==> config.mk <==
export PLATFORM = asap7
export DESIGN_NAME = frac_baud_gen_flat
export DESIGN_NICKNAME = d
export VERILOG_FILES = /design/src/rtl/baud_pkg.sv /design/src/rtl/frac_baud_gen_if.sv /design/src/rtl/ovs_divider.sv /design/src/rtl/frac_baud_gen.sv /design/src/flat_wrapper.sv
export SDC_FILE = /design/constraint.sdc
export NUM_CORES = 1
export LEC_CHECK = 0
export BUFFER_PORTS_ARGS = -buffer_cell BUFx2_ASAP7_75t_R
export CAP_MARGIN = 30
export CORE_MARGIN = 1.2
export CORE_UTILIZATION = 58
export CORNER = TC
export CTS_CLUSTER_SIZE = 8
export DETAILED_ROUTE_END_ITERATION = 7
export GPL_ROUTABILITY_DRIVEN = 0
export MAX_ROUTING_LAYER = M5
export PLACE_DENSITY_LB_ADDON = 0.08
export SYNTH_ARGS = -nofsm -noshare
export SYNTH_HDL_FRONTEND = slang
export SYNTH_HIERARCHICAL = 1
export SYNTH_MINIMUM_KEEP_SIZE = 0
export SYNTH_SLANG_ARGS = --single-unit
==> constraint.sdc <==
# times in ps, capacitances in fF
create_clock -name clk -period 610 [get_ports clk]
set_input_delay 30.5 -clock clk [delete_from_list [all_inputs] [get_ports clk]]
set_output_delay 30.5 -clock clk [all_outputs]
set_load 3 [all_outputs]
==> src/rtl/baud_pkg.sv <==
// -----------------------------------------------------------------------------
// baud_pkg
//   Shared types and helpers for the fractional baud/tick generator family.
//   - div_t       : {div_int, div_frac} divisor pair at the default widths
//   - OVS_DEFAULT : default oversample ratio
//   - calc_div    : derive a divisor for a clock/baud/oversample combination,
//                   rounded to the nearest 1/2^FW_DEFAULT of a cycle
// -----------------------------------------------------------------------------
package baud_pkg;

    localparam int unsigned CW_DEFAULT  = 16;
    localparam int unsigned FW_DEFAULT  = 4;
    localparam int unsigned OVS_DEFAULT = 16;

    typedef struct packed {
        logic [CW_DEFAULT-1:0] div_int;
        logic [FW_DEFAULT-1:0] div_frac;
    } div_t;

    function automatic div_t calc_div(input longint unsigned clk_hz,
                                      input longint unsigned baud,
                                      input longint unsigned ovs);
        longint unsigned den;
        longint unsigned scaled;
        div_t            d;
        den = baud * ovs;
        if (den == 0) den = 1;
        // Divisor in fixed point with FW_DEFAULT fraction bits, rounded.
        scaled     = ((clk_hz << FW_DEFAULT) + (den >> 1)) / den;
        d.div_int  = scaled[FW_DEFAULT +: CW_DEFAULT];
        d.div_frac = scaled[FW_DEFAULT-1:0];
        return d;
    endfunction

endpackage

==> src/rtl/frac_baud_gen_if.sv <==
// -----------------------------------------------------------------------------
// frac_baud_gen_if
//   Control/status bundle of frac_baud_gen.
//   master : drives en, clr, div_wr, div_int, div_frac; sees tick, bit_tick,
//            ovs_phase, div_ack
//   slave  : the generator side (mirror of master)
// -----------------------------------------------------------------------------
interface frac_baud_gen_if
    import baud_pkg::*;
#(
    parameter int unsigned CW  = CW_DEFAULT,
    parameter int unsigned FW  = FW_DEFAULT,
    parameter int unsigned OVS = OVS_DEFAULT
);
    localparam int unsigned PW = $clog2(OVS);

    logic          en;
    logic          clr;
    logic          div_wr;
    logic [CW-1:0] div_int;
    logic [FW-1:0] div_frac;
    logic          tick;
    logic          bit_tick;
    logic [PW-1:0] ovs_phase;
    logic          div_ack;

    modport master (
        output en, clr, div_wr, div_int, div_frac,
        input  tick, bit_tick, ovs_phase, div_ack
    );

    modport slave (
        input  en, clr, div_wr, div_int, div_frac,
        output tick, bit_tick, ovs_phase, div_ack
    );

endinterface

==> src/rtl/ovs_divider.sv <==
// -----------------------------------------------------------------------------
// ovs_divider
//   Mod-OVS oversample phase counter.
//   clk, rst : clock, asynchronous active-high reset
//   clr      : synchronous return to phase 0
//   adv      : advance one phase (terminal count of the period counter)
//   phase    : current oversample index 0..OVS-1
//   wrap     : adv while at OVS-1, i.e. the phase is about to return to 0
// -----------------------------------------------------------------------------
module ovs_divider
    import baud_pkg::*;
#(
    parameter  int unsigned OVS = OVS_DEFAULT,
    localparam int unsigned PW  = $clog2(OVS)
) (
    input  logic          clk,
    input  logic          rst,
    input  logic          clr,
    input  logic          adv,
    output logic [PW-1:0] phase,
    output logic          wrap
);
    localparam logic [PW-1:0] LAST = PW'(OVS - 1);

    logic [PW-1:0] phase_q, phase_d;

    always_comb begin
        phase_d = phase_q;
        if (clr)
            phase_d = '0;
        else if (adv)
            phase_d = (phase_q == LAST) ? '0 : phase_q + PW'(1);
    end

    always_ff @(posedge clk or posedge rst) begin
        if (rst) phase_q <= '0;
        else     phase_q <= phase_d;
    end

    assign phase = phase_q;
    assign wrap  = adv & (phase_q == LAST);

endmodule

==> src/rtl/frac_baud_gen.sv <==
// -----------------------------------------------------------------------------
// frac_baud_gen
//   Runtime-programmable oversample tick generator with fractional divisor.
//   Average tick period = max(div_int,1) + div_frac/2^FW cycles; bit_tick
//   fires on every OVS-th tick.
//   clk, rst : clock, asynchronous active-high reset
//   bus      : frac_baud_gen_if.slave
//              en/clr       count enable / synchronous restart
//              div_wr       strobe capturing div_int/div_frac into the shadow
//              tick         registered oversample tick
//              bit_tick     registered tick at ovs_phase wrap to 0
//              ovs_phase    oversample index
//              div_ack      pulse when the shadow divisor becomes active
//   Build option FRAC_BAUD_GEN_FRAC_EN: enables the fractional accumulator.
//   Without it div_frac is ignored and every period is max(div_int,1).
// -----------------------------------------------------------------------------
module frac_baud_gen
    import baud_pkg::*;
#(
    parameter int unsigned CW      = 16,
    parameter int unsigned FW      = 4,
    parameter int unsigned OVS     = OVS_DEFAULT,
    parameter int unsigned DIV_RST = 326
) (
    input  logic           clk,
    input  logic           rst,
    frac_baud_gen_if.slave bus
);
    localparam int unsigned PW = $clog2(OVS);

    logic [CW-1:0] cnt_q, cnt_d;
    logic [CW-1:0] act_int_q, act_int_d;
    logic [CW-1:0] sh_int_q, sh_int_d;
    logic          pend_q, pend_d;
    logic          tick_q, tick_d;
    logic          bit_tick_q, bit_tick_d;
    logic          ack_q, ack_d;

    logic [CW-1:0] eff_int;
    logic [CW:0]   len_m1;
    logic          carry_cur;
    logic          term, apply, adv, wrap;
    logic [PW-1:0] phase;

`ifdef FRAC_BAUD_GEN_FRAC_EN
    logic [FW-1:0] act_frac_q, act_frac_d;
    logic [FW-1:0] sh_frac_q, sh_frac_d;
    logic [FW-1:0] acc_q, acc_d;
    logic          carry_q, carry_d;
    logic [FW-1:0] next_frac;

    assign carry_cur = carry_q;
    // The carry sizes the period that starts now, so it uses the fraction
    // that will be active for that period (the shadow if it applies here).
    assign next_frac = apply ? sh_frac_q : act_frac_q;
`else
    logic [FW-1:0] unused_frac;

    assign carry_cur   = 1'b0;
    assign unused_frac = bus.div_frac;
`endif

    assign eff_int = (act_int_q == '0) ? CW'(1) : act_int_q;
    assign len_m1  = {1'b0, eff_int} + {{CW{1'b0}}, carry_cur} - (CW+1)'(1);
    // >= rather than ==: a divisor applied while frozen may be shorter than
    // the count already reached; the period then ends on the next enabled cycle.
    assign term    = ({1'b0, cnt_q} >= len_m1);
    assign apply   = pend_q & ~bus.clr & (~bus.en | term);
    assign adv     = bus.en & ~bus.clr & term;

    ovs_divider #(.OVS(OVS)) u_ovs (
        .clk   (clk),
        .rst   (rst),
        .clr   (bus.clr),
        .adv   (adv),
        .phase (phase),
        .wrap  (wrap)
    );

    always_comb begin
        cnt_d      = cnt_q;
        act_int_d  = act_int_q;
        sh_int_d   = sh_int_q;
        pend_d     = pend_q;
        tick_d     = 1'b0;
        bit_tick_d = 1'b0;
        ack_d      = apply;
`ifdef FRAC_BAUD_GEN_FRAC_EN
        act_frac_d = act_frac_q;
        sh_frac_d  = sh_frac_q;
        acc_d      = acc_q;
        carry_d    = carry_q;
`endif
        if (apply) begin
            act_int_d = sh_int_q;
            pend_d    = 1'b0;
`ifdef FRAC_BAUD_GEN_FRAC_EN
            act_frac_d = sh_frac_q;
`endif
        end
        // Evaluated after apply: a write coinciding with an apply stays pending.
        if (bus.div_wr) begin
            sh_int_d = bus.div_int;
            pend_d   = 1'b1;
`ifdef FRAC_BAUD_GEN_FRAC_EN
            sh_frac_d = bus.div_frac;
`endif
        end
        if (bus.clr) begin
            cnt_d = '0;
`ifdef FRAC_BAUD_GEN_FRAC_EN
            acc_d   = '0;
            carry_d = 1'b0;
`endif
        end else if (bus.en) begin
            if (term) begin
                cnt_d      = '0;
                tick_d     = 1'b1;
                bit_tick_d = wrap;
`ifdef FRAC_BAUD_GEN_FRAC_EN
                {carry_d, acc_d} = {1'b0, acc_q} + {1'b0, next_frac};
`endif
            end else begin
                cnt_d = cnt_q + CW'(1);
            end
        end
    end

    always_ff @(posedge clk or posedge rst) begin
        if (rst) begin
            cnt_q      <= '0;
            act_int_q  <= CW'(DIV_RST);
            sh_int_q   <= '0;
            pend_q     <= 1'b0;
            tick_q     <= 1'b0;
            bit_tick_q <= 1'b0;
            ack_q      <= 1'b0;
        end else begin
            cnt_q      <= cnt_d;
            act_int_q  <= act_int_d;
            sh_int_q   <= sh_int_d;
            pend_q     <= pend_d;
            tick_q     <= tick_d;
            bit_tick_q <= bit_tick_d;
            ack_q      <= ack_d;
        end
    end

`ifdef FRAC_BAUD_GEN_FRAC_EN
    always_ff @(posedge clk or posedge rst) begin
        if (rst) begin
            act_frac_q <= '0;
            sh_frac_q  <= '0;
            acc_q      <= '0;
            carry_q    <= 1'b0;
        end else begin
            act_frac_q <= act_frac_d;
            sh_frac_q  <= sh_frac_d;
            acc_q      <= acc_d;
            carry_q    <= carry_d;
        end
    end
`endif

    assign bus.tick      = tick_q;
    assign bus.bit_tick  = bit_tick_q;
    assign bus.ovs_phase = phase;
    assign bus.div_ack   = ack_q;

endmodule

==> src/flat_wrapper.sv <==
// flat-port wrapper written by rule: the top's interface ports become plain ports
module frac_baud_gen_flat import baud_pkg::*;
#(
    parameter int unsigned CW      = 16,
    parameter int unsigned FW      = 4,
    parameter int unsigned OVS     = OVS_DEFAULT,
    parameter int unsigned DIV_RST = 326
)
  (clk, rst, bus_en, bus_clr, bus_div_wr, bus_div_int, bus_div_frac, bus_tick, bus_bit_tick, bus_ovs_phase, bus_div_ack);
  frac_baud_gen_if #(.CW(CW), .FW(FW), .OVS(OVS)) bus_i ();
  input  logic clk;
  input  logic rst;
  input wire logic [$bits(bus_i.en)-1:0] bus_en;
  input wire logic [$bits(bus_i.clr)-1:0] bus_clr;
  input wire logic [$bits(bus_i.div_wr)-1:0] bus_div_wr;
  input wire logic [$bits(bus_i.div_int)-1:0] bus_div_int;
  input wire logic [$bits(bus_i.div_frac)-1:0] bus_div_frac;
  output wire logic [$bits(bus_i.tick)-1:0] bus_tick;
  output wire logic [$bits(bus_i.bit_tick)-1:0] bus_bit_tick;
  output wire logic [$bits(bus_i.ovs_phase)-1:0] bus_ovs_phase;
  output wire logic [$bits(bus_i.div_ack)-1:0] bus_div_ack;
  assign bus_i.en = bus_en;
  assign bus_i.clr = bus_clr;
  assign bus_i.div_wr = bus_div_wr;
  assign bus_i.div_int = bus_div_int;
  assign bus_i.div_frac = bus_div_frac;
  assign bus_tick = bus_i.tick;
  assign bus_bit_tick = bus_i.bit_tick;
  assign bus_ovs_phase = bus_i.ovs_phase;
  assign bus_div_ack = bus_i.div_ack;
  frac_baud_gen #(.CW(CW), .FW(FW), .OVS(OVS), .DIV_RST(DIV_RST)) u_core (.clk(clk), .rst(rst), .bus(bus_i));
endmodule
* After elaboration in Yosys (flattened, before gate mapping) *
Cells that the tools add are included.

cells by class
  mux-type cells = 15
  eq/ne operators = 1
  reduce and logical (&&, ||, !) cells = 4
  $add $sub $neg = 3
  order comparisons = 1
  bitwise logic cells = 8

operators by type and width
  operator                 count
  $mux W16                 4
  $ge A16 B17 Y1           1
  $sub A16 B1 Y17 const B  1
  $add A16 B1 Y16 const B  1
  $logic_not A16 Y1        1
  $mux W4                  3
  $mux W1                  8
  $reduce_bool A2 Y1       3
  $and A1 B1 Y1            5
  $add A4 B1 Y4 const B    1
  $eq A4 B4 Y1 const B     1
  $not A1 Y1               2
  $or A1 B1 Y1             1

word-level totals
  register bits after elaboration = 56
  word-level logic and storage cells = 40
  input port bits = 25

* Longest topological paths before layout *
Gate-level depths: netlist of the first run.

  depth in word-level cells = 9
  depth in mapped cells = 18
  depth with buffers taken out = 15

* By module *
The synthesis of the first run kept the hierarchy.

modules (own cells, without submodules)
  module         cells an instance  instances  seq. area each (um2)  area each (um2)
  frac_baud_gen  319                1          19.712                48.041
  ovs_divider    25                 1          1.516                 3.149

* Worst setup path after synthesis of the first run *
No wires, ideal clock.

  kind = flip-flop to flip-flop
  start = register u_core.act_int_q[10]
  end = register u_core.bit_tick_q (netlist: u_core/bus.bit_tick)
  data arrival time = 511.1 ps
  path slack = 78.2 ps
  path buffers = 2
  stages on the path, launching flop included = 18
  data required time = 589.2 ps
  path through = DFFASRHQNx1 AND4x1 AND5x2 BUFx6f OR3x2 XNOR2x2 OAI22x1 OA21x2 AO221x1 AND3x1 OAI21x1 BUFx6f NOR2x1 INVx2 OR4x1 NOR2x1 NAND2x1 NOR2x1

on the way
  longest elaborated chain between the ends = 9

RTL lines
  item                      RTL line              source
  start: declaration        frac_baud_gen.sv:32   logic [CW-1:0] act_int_q, act_int_d;
  start signal: assignment  frac_baud_gen.sv:132  act_int_q <= CW'(DIV_RST);
  start signal: assignment  frac_baud_gen.sv:140  act_int_q <= act_int_d;
  $logic_not A16 Y1         frac_baud_gen.sv:63   assign eff_int = (act_int_q == '0) ? CW'(1) : act_int_q;
  $mux W16 (*)              frac_baud_gen.sv:63
  $sub A16 B1 Y17 (*)       frac_baud_gen.sv:64   assign len_m1 = {1'b0, eff_int} + {{CW{1'b0}}, carry_cur} - (CW+1)'(1);
  $ge A16 B17 Y1 (*)        frac_baud_gen.sv:67   assign term = ({1'b0, cnt_q} >= len_m1);
  $and A1 B1 Y1 (*)         frac_baud_gen.sv:69   assign adv = bus.en & ~bus.clr & term;
  via u_core.adv            frac_baud_gen.sv:42   logic term, apply, adv, wrap;
  $and A1 B1 Y1 (*)         ovs_divider.sv:41     assign wrap = adv & (phase_q == LAST);
  via u_core.wrap           frac_baud_gen.sv:42
  $mux W1 (*)               frac_baud_gen.sv:116  if (term) begin
  $mux W1 (*)               frac_baud_gen.sv:115  end else if (bus.en) begin
  $mux W1 (*)               frac_baud_gen.sv:109  if (bus.clr) begin
  via u_core.bit_tick_d     frac_baud_gen.sv:36   logic bit_tick_q, bit_tick_d;
  end signal: assignment    frac_baud_gen.sv:144  bit_tick_q <= bit_tick_d;
  end: declaration          frac_baud_gen.sv:36

Mark *: on every way through the listed nets, which the timed path passes. The rest lies on a longest branch.
A chain may end at the register's enable or synchronous reset.

* Worst setup path in the final report of the first run *
  start = register u_core.act_int_q[12]
  end = register u_core.bit_tick_q (netlist: u_core/bus.bit_tick)

Same word-level chain as after synthesis.

==> results.sh, run 1 <==
export IMPL_cp_data_arrival_time_ps=586
export IMPL_slew_violations=0
export IMPL_tritoncts="done"
export IMPL_finalCritPeriodShare=0.895
export IMPL_regToRegEndpoint="u_core/bus.bit_tick"
export IMPL_finalHoldViolCount=0
export IMPL_preCtsSetupSlack_ps=75.0
export IMPL_cts_hold_buf=34
export IMPL_cp_end_kind="flop"
export IMPL_drt_iter0_markers=76
export IMPL_p_leak_nw=39.9
export IMPL_die_area_um2=139
export IMPL_drive_above_1_share=0.363
export IMPL_grt_usage=0.0968
export IMPL_grt_max_degree=53
export IMPL_cp_start_kind="flop"
export IMPL_crit_fanout=16
export IMPL_yosys_warnings=34
export IMPL_synth_top_area_share=0.415
export IMPL_grt_pass1_vias=3272
export IMPL_skew_ps=8.64
export IMPL_ctsRootBufferMaster="BUFx2"
export IMPL_initial_core_util=0.597
export IMPL_max_cap_violations=0
export IMPL_clock_sinks=56
export IMPL_path_class="flop to flop"
export IMPL_async_flop_share=1.00
export IMPL_avgSynthCellArea_um2=0.149
export IMPL_max_freq_ghz=1.83
export IMPL_reg2reg_depth=15
export IMPL_die_x_um=11.8
export IMPL_dpl_hpwl_um=590
export IMPL_grtUsagem3=0.166
export IMPL_top_usage_layer="M3"
export IMPL_cts_max_level=2
export IMPL_fin_tns_setup_ps=0
export IMPL_final_nets=479
export IMPL_fp_coreArea_um2=85.8
export IMPL_synth_top_flop_cell="DFFASRHQNx1"
export IMPL_post_cts_setup_buffers=0
export IMPL_crit_required_ps=650
export IMPL_synth_area_leader_cell="DFFASRHQNx1"
export IMPL_worst_r2r_setup_slack_ps=64
export IMPL_syn_inst=344
export IMPL_seq_area_frac_synth=0.415
export IMPL_worst_slew_margin_rel=0.151
export IMPL_cts_resized=0
export IMPL_period_needed_ps=546
export IMPL_antenna_left=0
export IMPL_rows=34
export IMPL_drcViolationCount=0
export IMPL_yosys_top_cells_area="DFFASRHQNx1 (41%), NAND2x1 (5.5%), AOI22x1 (5.1%), AND2x2 (3.9%), OA21x2 (3.8%)"
export IMPL_cts_path_max_buffers=2
export IMPL_r2r_start="u_core/act_int_q[12]"
export IMPL_clkLatencyLatePin_ps=60
export IMPL_cts_clk_slew_worst_paths_ps=51
export IMPL_grt_overflow=0
export IMPL_ios=32
export IMPL_port_buffer_count=27
export IMPL_worst_slack_ps=64.3
export IMPL_detail_route_wl_per_cell_um=1.56
export IMPL_run_status="completed"
export IMPL_crit_start="u_core/act_int_q[12]"
export IMPL_synth_cell_types=44
export IMPL_wl_um=812
export IMPL_ir_drop_v=0.00163
export IMPL_grt_pass1_wl_um=1400
export IMPL_hold_class="input pin to async pin"
export IMPL_dieHeight_um=11.8
export IMPL_power_density_mw_per_mm2=4020
export IMPL_numCtsBuffers=5
export IMPL_detailedRoute_firstPassIterationCount=3
export IMPL_ys_ff_latch=56
export IMPL_diodes=0
export IMPL_endpoint="u_core/bus.bit_tick"
export IMPL_m4_usage=0.0171
export IMPL_vias=3409
export IMPL_netlist_area_um2=51.2
export IMPL_finalSetupViolCount=0
export IMPL_rsz0062_at_grt="false"
export IMPL_worst_slew_pin_slew_ps=272
export IMPL_synthToLayoutAreaGrowth_pct=15.4
export IMPL_vias_per_cell=6.53
export IMPL_use_m2=0.160
-- how the worst min path moves through the flow --
stage            start               endpoint  cells after the start
3_3_place_gp       rst  u_core/u_ovs/phase[0]                      2
2_1_floorplan      rst  u_core/u_ovs/phase[0]                      1
6_report           rst  u_core/u_ovs/phase[0]                      4
4_1_cts        bus_clr          u_core/pend_q                      3
5_1_grt            rst  u_core/u_ovs/phase[2]                      4
3_5_place_dp       rst  u_core/u_ovs/phase[0]                      2
-- cells in the mapped netlist, types with 8 or more instances --
master and instances:
OR3x1 13, DFFASRHQNx1 56, AO21x1 8, NOR2x1 11, AND3x1 13, INVx1 31
OA21x2 19, AND2x2 23, NAND2x1 32, AOI22x1 18, OAI21x1 13, BUFx2 9
AND4x1 13, XOR2x2 12, XNOR2x2 11
-- metrics by stage --
stage          std cells  power, mW  utilization  hold WS (ps)  instance area, µm²
2_1_floorplan        398      0.182            -          18.0                53.6
3_3_place_gp         478      0.186        0.650          39.7                55.7
3_5_place_dp         478      0.187        0.650          40.2                55.7
4_1_cts              519      0.237        0.686         0.493                58.9
5_1_grt              522      0.246        0.689          1.02                59.1
6_report             522      0.238        0.689          3.73                59.1
-- per-layer routing --
layer / share of wire / wire, µm
M2: 0.36 / 294
M3: 0.54 / 442
M4: 0.067 / 54
M5: 0.026 / 21
M6: 0 / 0
M7: 0 / 0
-- logic make-up (layout without fill, tap and decap cells) --
kind of cell | count (synthesis) | after routing | share of synthesized area
buffers and inverters | 52 | 108 | 0.0706
xor gates and xnor gates | 26 | 26 | 0.0823
and+or+nand+nor | 130 | 130 | 0.239
AOI/OAI and AO/OA | 78 | 78 | 0.192
other | 2 | 56 | 0.00171
DFF | 56 | 56 | 0.415
-- cells in the final DEF, fill, tap and decap left out, types with 2 or more instances in the layout --
master        n
BUFx3         4
AO21x1        8
NOR2x1       11
OR4x1         7
AND4x1       13
AOI211x1      2
OAI22x1       3
TIEHIx1      56
AOI21x1       3
AO221x1       3
OA21x2       19
OR2x2         7
OA211x2       3
BUFx2        69
AND2x2       23
INVx2         3
OAI21x1      13
XNOR2x2      11
AND3x1       13
XNOR2x1       2
INVx1        30
NAND3x1       2
XOR2x2       12
OR3x1        13
OR3x2         3
DFFASRHQNx1  56
NAND2x1      32
AOI22x1      18
-- power breakdown --
part / internal, mW / switching [mW] / total (mW)
sequential: 0.0951 / 0.0167 / 0.112
combinational: 0.0387 / 0.0377 / 0.0764
clock: 0.0162 / 0.0333 / 0.0494
-- sequential cells by signal, indices dropped and copies added, names as in the netlist --
register	flops
u_core/sh_int_q	16
u_core/u_ovs/phase	4
u_core/bus.bit_tick	1
u_core/pend_q	1
u_core/cnt_q	16
u_core/bus.tick	1
u_core/bus.div_ack	1
u_core/act_int_q	16
-- layout make-up --
class,count,area (µm²)
Tie cell,56,2.45
Sequential cell,56,21.2
Fill cell,454,26.7
Multi-Input combinational cell,234,26.3
Tap cell,68,1.98
Clock inverter,1,0.0875
Inverter,33,1.49
Timing Repair Buffer,68,5.02
Clock buffer,6,0.569
-- worst max-delay path: stages (launching register included) --
cell and delay, ps:
DFFASRHQNx1 97, AND4x1 34, AND5x2 45, OR3x2 47
OR2x2 27, XOR2x2 38, OA22x2 24, AND4x1 33
AND3x1 29, OAI21x1 15, NOR2x1 35, INVx2 11
OR4x1 47, NOR2x1 15, NAND2x1 11, NOR2x1 12
No activity file was read; power rests on OpenSTA's default activity.
==> inputs of run 2 (changes only) <==
Settings changed: ABC_AREA from default to 1, HOLD_SLACK_MARGIN from default to 2.0.
==> results.sh, run 2 <==
export IMPL_die_area_um2=164
export IMPL_detail_route_wl_per_cell_um=1.38
export IMPL_worst_slew_margin_rel=0.271
export IMPL_seq_area_frac_synth=0.337
export IMPL_multi_input_area_um2=35.9
export IMPL_port_buffer_count=27
export IMPL_initial_core_util=0.591
export IMPL_switching_share=0.472
export IMPL_yosys_top_cells_area="DFFASRHQNx1 (34%), NAND2x1 (7.1%), AOI21x1 (7.0%), NOR2x1 (6.8%), OAI21x1 (6.5%)"
export IMPL_cts_max_level=2
export IMPL_hold_class="input pin to flop"
export IMPL_run_status="completed"
export IMPL_drcViolationCount=0
export IMPL_post_cts_setup_buffers=0
export IMPL_wl_m4_um=39
export IMPL_regToRegEndpoint="u_core/bus.bit_tick"
export IMPL_synth_compound_area_frac=0.176
export IMPL_crit_start="u_core/act_int_q[12]"
export IMPL_cts_path_max_buffers=2
export IMPL_power_density_mw_per_mm2=4230
export IMPL_endpoint="u_core/bus.bit_tick"
export IMPL_rsz0062_at_grt="false"
export IMPL_diodes=0
export IMPL_reg2reg_depth=18
export IMPL_reg_largest_list="u_core/act_int_q x16, u_core/cnt_q x16, u_core/sh_int_q x16"
export IMPL_synth_simple_area_share=0.342
export IMPL_ir_drop_v=0.00233
export IMPL_numCtsBuffers=5
export IMPL_skew_ps=6.72
export IMPL_cp_end_kind="flop"
export IMPL_final_nets=599
export IMPL_period_needed_ps=580
export IMPL_fillers=580
export IMPL_cp_data_arrival_time_ps=625
export IMPL_async_flop_share=1.00
export IMPL_synth_adder_area_share=0.00440
export IMPL_clock_sinks=56
export IMPL_ios=32
export IMPL_synth_area_leader_cell="DFFASRHQNx1"
export IMPL_grt_pass1_wl_um=1630
export IMPL_vias=3812
export IMPL_path_class="flop to flop"
export IMPL_p_clk_frac=0.144
export IMPL_antenna_left=0
export IMPL_netlist_area_um2=62.9
export IMPL_dpl_hpwl_um=731
export IMPL_p_sw_uw=142
export IMPL_grt_max_degree=53
export IMPL_drt_iter0_markers=64
export IMPL_r2r_start="u_core/act_int_q[12]"
export IMPL_grt_pass1_vias=3835
export IMPL_synthToLayoutAreaGrowth_pct=13.3
export IMPL_finalSetupViolCount=0
export IMPL_ys_ff_latch=56
export IMPL_clkLatencyLatePin_ps=62
export IMPL_slew_violations=0
export IMPL_max_cap_violations=0
export IMPL_grt_overflow=0
export IMPL_pwr_share_comb=0.495
export IMPL_fp_coreArea_um2=106
export IMPL_whs_ps=7.64
export IMPL_register_area_um2=21.2
export IMPL_synth_xor_area_frac=0.0487
export IMPL_mostFrequentLayoutCell="INVx1"
export IMPL_cp_start_kind="flop"
export IMPL_finalPower_uw=302
export IMPL_internal_power_uw=159
export IMPL_max_freq_ghz=1.73
export IMPL_yosys_warnings=34
export IMPL_wl_um=898
export IMPL_tritoncts="done"
export IMPL_grt_usage=0.0966
export IMPL_worst_r2r_setup_slack_ps=30
export IMPL_rows=38
export IMPL_cts_resized=0
export IMPL_seqPwrFrac=0.361
export IMPL_synth_top_flop_cell="DFFASRHQNx1"
export IMPL_die_x_um=12.8
export IMPL_synth_top_area_share=0.337
export IMPL_dieHeight_um=12.8
export IMPL_final_cell_mix="INVx1 (77), BUFx2 (70), DFFASRHQNx1 (56), TIEHIx1 (56), NAND2x1 (51)"
export IMPL_synth_cell_types=35
export IMPL_detailedRoute_firstPassIterationCount=2
export IMPL_finalHoldViolCount=0
export IMPL_p_leak_nw=46.7
export IMPL_synth_comb_area_leader="simple AND/OR/NAND/NOR gates"
export IMPL_syn_inst=460
export IMPL_wl_m3_um=474
export IMPL_worst_slew_pin_slew_ps=233
export IMPL_vias_per_cell=5.86
export IMPL_crit_required_ps=656
export IMPL_ctsRootBufferMaster="BUFx2"
export IMPL_drive_above_1_share=0.267
export IMPL_highest_layer="M5"
export IMPL_wirelength_m2_um=366
export IMPL_finalCritPeriodShare=0.950
export IMPL_fin_tns_setup_ps=0
export IMPL_cts_clk_slew_worst_paths_ps=49
export IMPL_synth_most_common_cell="INVx1"
export IMPL_synth_common_cells="INVx1 (78), DFFASRHQNx1 (56), NAND2x1 (51), NOR2x1 (49), AOI21x1 (38)"
export IMPL_avgSynthCellArea_um2=0.137
export IMPL_crit_fanout=5
-- run 2: changes by cell type in the layout (fill, tap and decap cells not counted), sizes merged, moves of 13 or more --
cell / before / now
NOR2: 11 / 58
OAI21: 13 / 35
NAND2: 32 / 70
OA21: 19 / 1
OR3: 16 / 1
AND2: 23 / 5
AOI21: 3 / 38
NAND3: 2 / 25
AOI22: 18 / 0
XNOR2: 13 / 0
INV: 34 / 85
AO21: 9 / 26
-- run 2: cell type report --
type	instances	share of cell area
Multi-Input combinational cell	302	0.504
Sequential cell	56	0.298
Timing Repair Buffer	70	0.0734
Inverter	83	0.0526
Tie cell	56	0.0344
Tap cell	76	0.0311
Clock buffer	5	0.00511
Clock inverter	2	0.00205
-- run 2: worst min-delay path by stage --
stage	depth (start not counted)	slack [ps]	to	from
after floorplan	1	18	u_core/u_ovs/phase[0]	rst
after global placement	2	40	u_core/u_ovs/phase[3]	rst
after detailed placement	2	41	u_core/u_ovs/phase[3]	rst
after CTS	4	5	u_core/u_ovs/phase[1]	bus_clr
after global routing	4	3	u_core/u_ovs/phase[1]	bus_clr
final	4	8	u_core/u_ovs/phase[1]	bus_clr
-- run 2: metrics by stage --
step                cells  area, µm²  setup WS, ps   util
floorplan             514       65.3           104      -
global placement      605       68.0          61.0  0.639
detailed placement    605       68.0          52.8  0.639
CTS                   650       71.3          27.1  0.670
global route          650       71.3          4.11  0.670
finish                650       71.3          30.3  0.670
-- run 2: logic make-up after synthesis --
kind of cell | Yosys count
AOI/OAI and AO/OA | 101
DFF | 56
buffers and inverters | 100
other | 2
and+or+nand+nor | 180
xor gates and xnor gates | 19
adders and majority gates | 2
-- run 2: power by group through the flow --
stage	sequential (mW)	combinational [mW]	clock, mW
detailed placement	0.112	0.146	0
global route	0.110	0.158	0.0481
global placement	0.112	0.144	0
floorplan	0.108	0.140	0
finish	0.109	0.149	0.0435
CTS	0.109	0.150	0.0447
-- run 2: worst max-delay path, cell delays in order, from the launching register on --
cell and delay [ps]:
DFFASRHQNx1 93, NAND2x2 38, NOR2x2 25, NAND2x2 20
AND4x1 59, NAND2x2 27, OAI21x1 30, XOR2x1 35
NAND3x2 19, INVx2 11, AOI21x1 19, NAND2x1 25
AND3x1 42, INVx3 15, NOR2x2 16, NAND2x2 17
NOR2x1 14, AND4x2 35, BUFx2 18
-- run 2: routing by layer --
layer / vias up / GRT usage
M7: - / -
M1: 1590 / -
M4: 22 / 0.0191
M3: 100 / 0.159
M6: 0 / -
M2: 2100 / 0.165
M5: 0 / 0.0167
-- run 2: what timing repair did --
item	CTS	global route
hold buffers	38	0
endpoints found under the hold margin	24	0
endpoints found under the setup margin	0	0
==> inputs of run 3 (changes only) <==
Settings changed: GPL_ROUTABILITY_DRIVEN 0 to default, SETUP_SLACK_MARGIN from default to 40.0.
==> results.sh, run 3 (synthesis gave the netlist of run 2 again) <==
export IMPL_run_status="completed"
export IMPL_reg_largest_list="u_core/act_int_q x16, u_core/cnt_q x16, u_core/sh_int_q x16"
export IMPL_vias_per_cell=5.86
export IMPL_max_freq_ghz=1.83
export IMPL_die_x_um=12.8
export IMPL_diodes=0
export IMPL_worst_slew_margin_rel=0.268
export IMPL_hold_class="input pin to flop"
export IMPL_finalCritPeriodShare=0.896
export IMPL_wl_m4_um=39
export IMPL_grt_usage=0.0967
export IMPL_slew_violations=0
export IMPL_dpl_hpwl_um=731
export IMPL_wl_um=901
export IMPL_grt_max_degree=53
export IMPL_drcViolationCount=0
export IMPL_crit_fanout=5
export IMPL_initial_core_util=0.591
export IMPL_cts_max_level=2
export IMPL_port_buffer_count=27
export IMPL_place_area_um2=68.0
export IMPL_cts_clk_slew_worst_paths_ps=49
export IMPL_skew_ps=6.90
export IMPL_wirelength_m2_um=367
export IMPL_clock_sinks=56
export IMPL_power_density_mw_per_mm2=4240
export IMPL_cp_data_arrival_time_ps=590
export IMPL_finalSetupViolCount=0
export IMPL_dieHeight_um=12.8
export IMPL_cts_path_max_buffers=2
export IMPL_tritoncts="done"
export IMPL_finish_instance_area_um2=71.6
export IMPL_place_congestion=0.596
export IMPL_max_cap_violations=0
export IMPL_ios=32
export IMPL_ctsRootBufferMaster="BUFx2"
export IMPL_worst_slew_pin_slew_ps=234
export IMPL_finalHoldViolCount=0
export IMPL_drt_iter0_markers=66
export IMPL_final_nets=602
export IMPL_crit_required_ps=654
export IMPL_fp_coreArea_um2=106
export IMPL_detailedRoute_firstPassIterationCount=3
export IMPL_grt_overflow=0
export IMPL_grt_pass1_vias=3835
export IMPL_fin_tns_setup_ps=0
export IMPL_final_cell_mix="INVx1 (77), BUFx2 (70), DFFASRHQNx1 (56), TIEHIx1 (56), NAND2x1 (51)"
export IMPL_rows=38
export IMPL_mostFrequentLayoutCell="INVx1"
export IMPL_synthToLayoutAreaGrowth_pct=13.7
export IMPL_cp_end_kind="flop"
export IMPL_p_leak_nw=47.1
export IMPL_die_area_um2=164
export IMPL_wl_m3_um=476
export IMPL_period_needed_ps=546
export IMPL_clkLatencyLatePin_ps=62
export IMPL_cp_start_kind="flop"
export IMPL_finalPower_uw=303
export IMPL_fillers=580
export IMPL_drive_above_1_share=0.272
export IMPL_path_class="flop to flop"
export IMPL_detail_route_wl_per_cell_um=1.38
export IMPL_grt_pass1_wl_um=1630
export IMPL_numCtsBuffers=5
export IMPL_ir_drop_v=0.00269
export IMPL_rsz0062_at_grt="false"
export IMPL_antenna_left=0
export IMPL_vias=3826
[run 3: cell types whose count changed in the layout (fill, tap and decap cells not counted), sizes merged]
cell / change
BUF: +3
[run 3: cell type report]
type / instances / area (µm²) / area share
clock buffer: 5 / 0.365 / 0.00509
tap: 76 / 2.22 / 0.0310
clock inverter: 2 / 0.146 / 0.00204
timing repair buffer: 73 / 5.50 / 0.0768
tie: 56 / 2.45 / 0.0342
multi-input combinational: 302 / 35.9 / 0.502
inverter: 83 / 3.75 / 0.0524
sequential: 56 / 21.2 / 0.297
[run 3: final timing paths]
path                                            from                    end  slack, ps  cells after the start
max in group asynchronous                        rst    u_core/act_int_q[2]        479                      3
worst max register to register  u_core/act_int_q[12]    u_core/bus.bit_tick         64                     17
worst min-delay path                         bus_clr  u_core/u_ovs/phase[1]          8                      4
worst max-delay path            u_core/act_int_q[12]    u_core/bus.bit_tick         64                     17
worst min register to register         u_core/pend_q          u_core/pend_q         63                      1
min in group asynchronous                        rst  u_core/u_ovs/phase[2]         12                      5
[run 3: what timing repair did]
item	in CTS	in global routing
setup buffers	0	3
endpoints found under the hold margin	24	1
gates resized for setup	0	1
endpoints found under the setup margin	0	1
hold buffers	37	1
[run 3: worst max-delay path, cell delays in order, from the launching register on]
cell	delay, ps
DFFASRHQNx1	88
NAND2x2	36
NOR2x2	25
NAND2x2	20
AND4x2	53
NAND2x2	23
OAI21x1	29
XOR2x1	35
NAND3x2	19
INVx2	11
AOI21x1	19
NAND2x1	26
AND3x1	42
INVx3	15
NOR2x2	16
NAND2x2	17
NOR2x1	14
AND4x2	36
[run 3: per-layer routing]
| layer | vias up | global-route usage | part of all wire |
|---|---|---|---|
| M1 | 1596 | - | - |
| M5 | 0 | 0.0167 | 0.019 |
| M2 | 2115 | 0.165 | 0.41 |
| M4 | 22 | 0.0191 | 0.043 |
| M7 | - | - | 0 |
| M6 | 0 | - | 0 |
| M3 | 93 | 0.159 | 0.53 |
[run 3: power by group]
| part | internal (mW) | switching (mW) | leakage [nW] |
|---|---|---|---|
| logic | 0.0580 | 0.0932 | 37.6 |
| clock network | 0.00984 | 0.0336 | 0.495 |
| registers | 0.0927 | 0.0159 | 8.93 |
[run 3: through the flow]
step           setup WS [ps]  hold slack, ps  std cells   util
3_3_place_gp            61.0            39.8        605  0.639
4_1_cts                 43.2            4.63        649  0.669
2_1_floorplan            104            18.0        514      -
3_5_place_dp            52.8            40.9        605  0.639
5_1_grt                 41.7            3.18        653  0.673
6_report                63.7            7.63        653  0.673
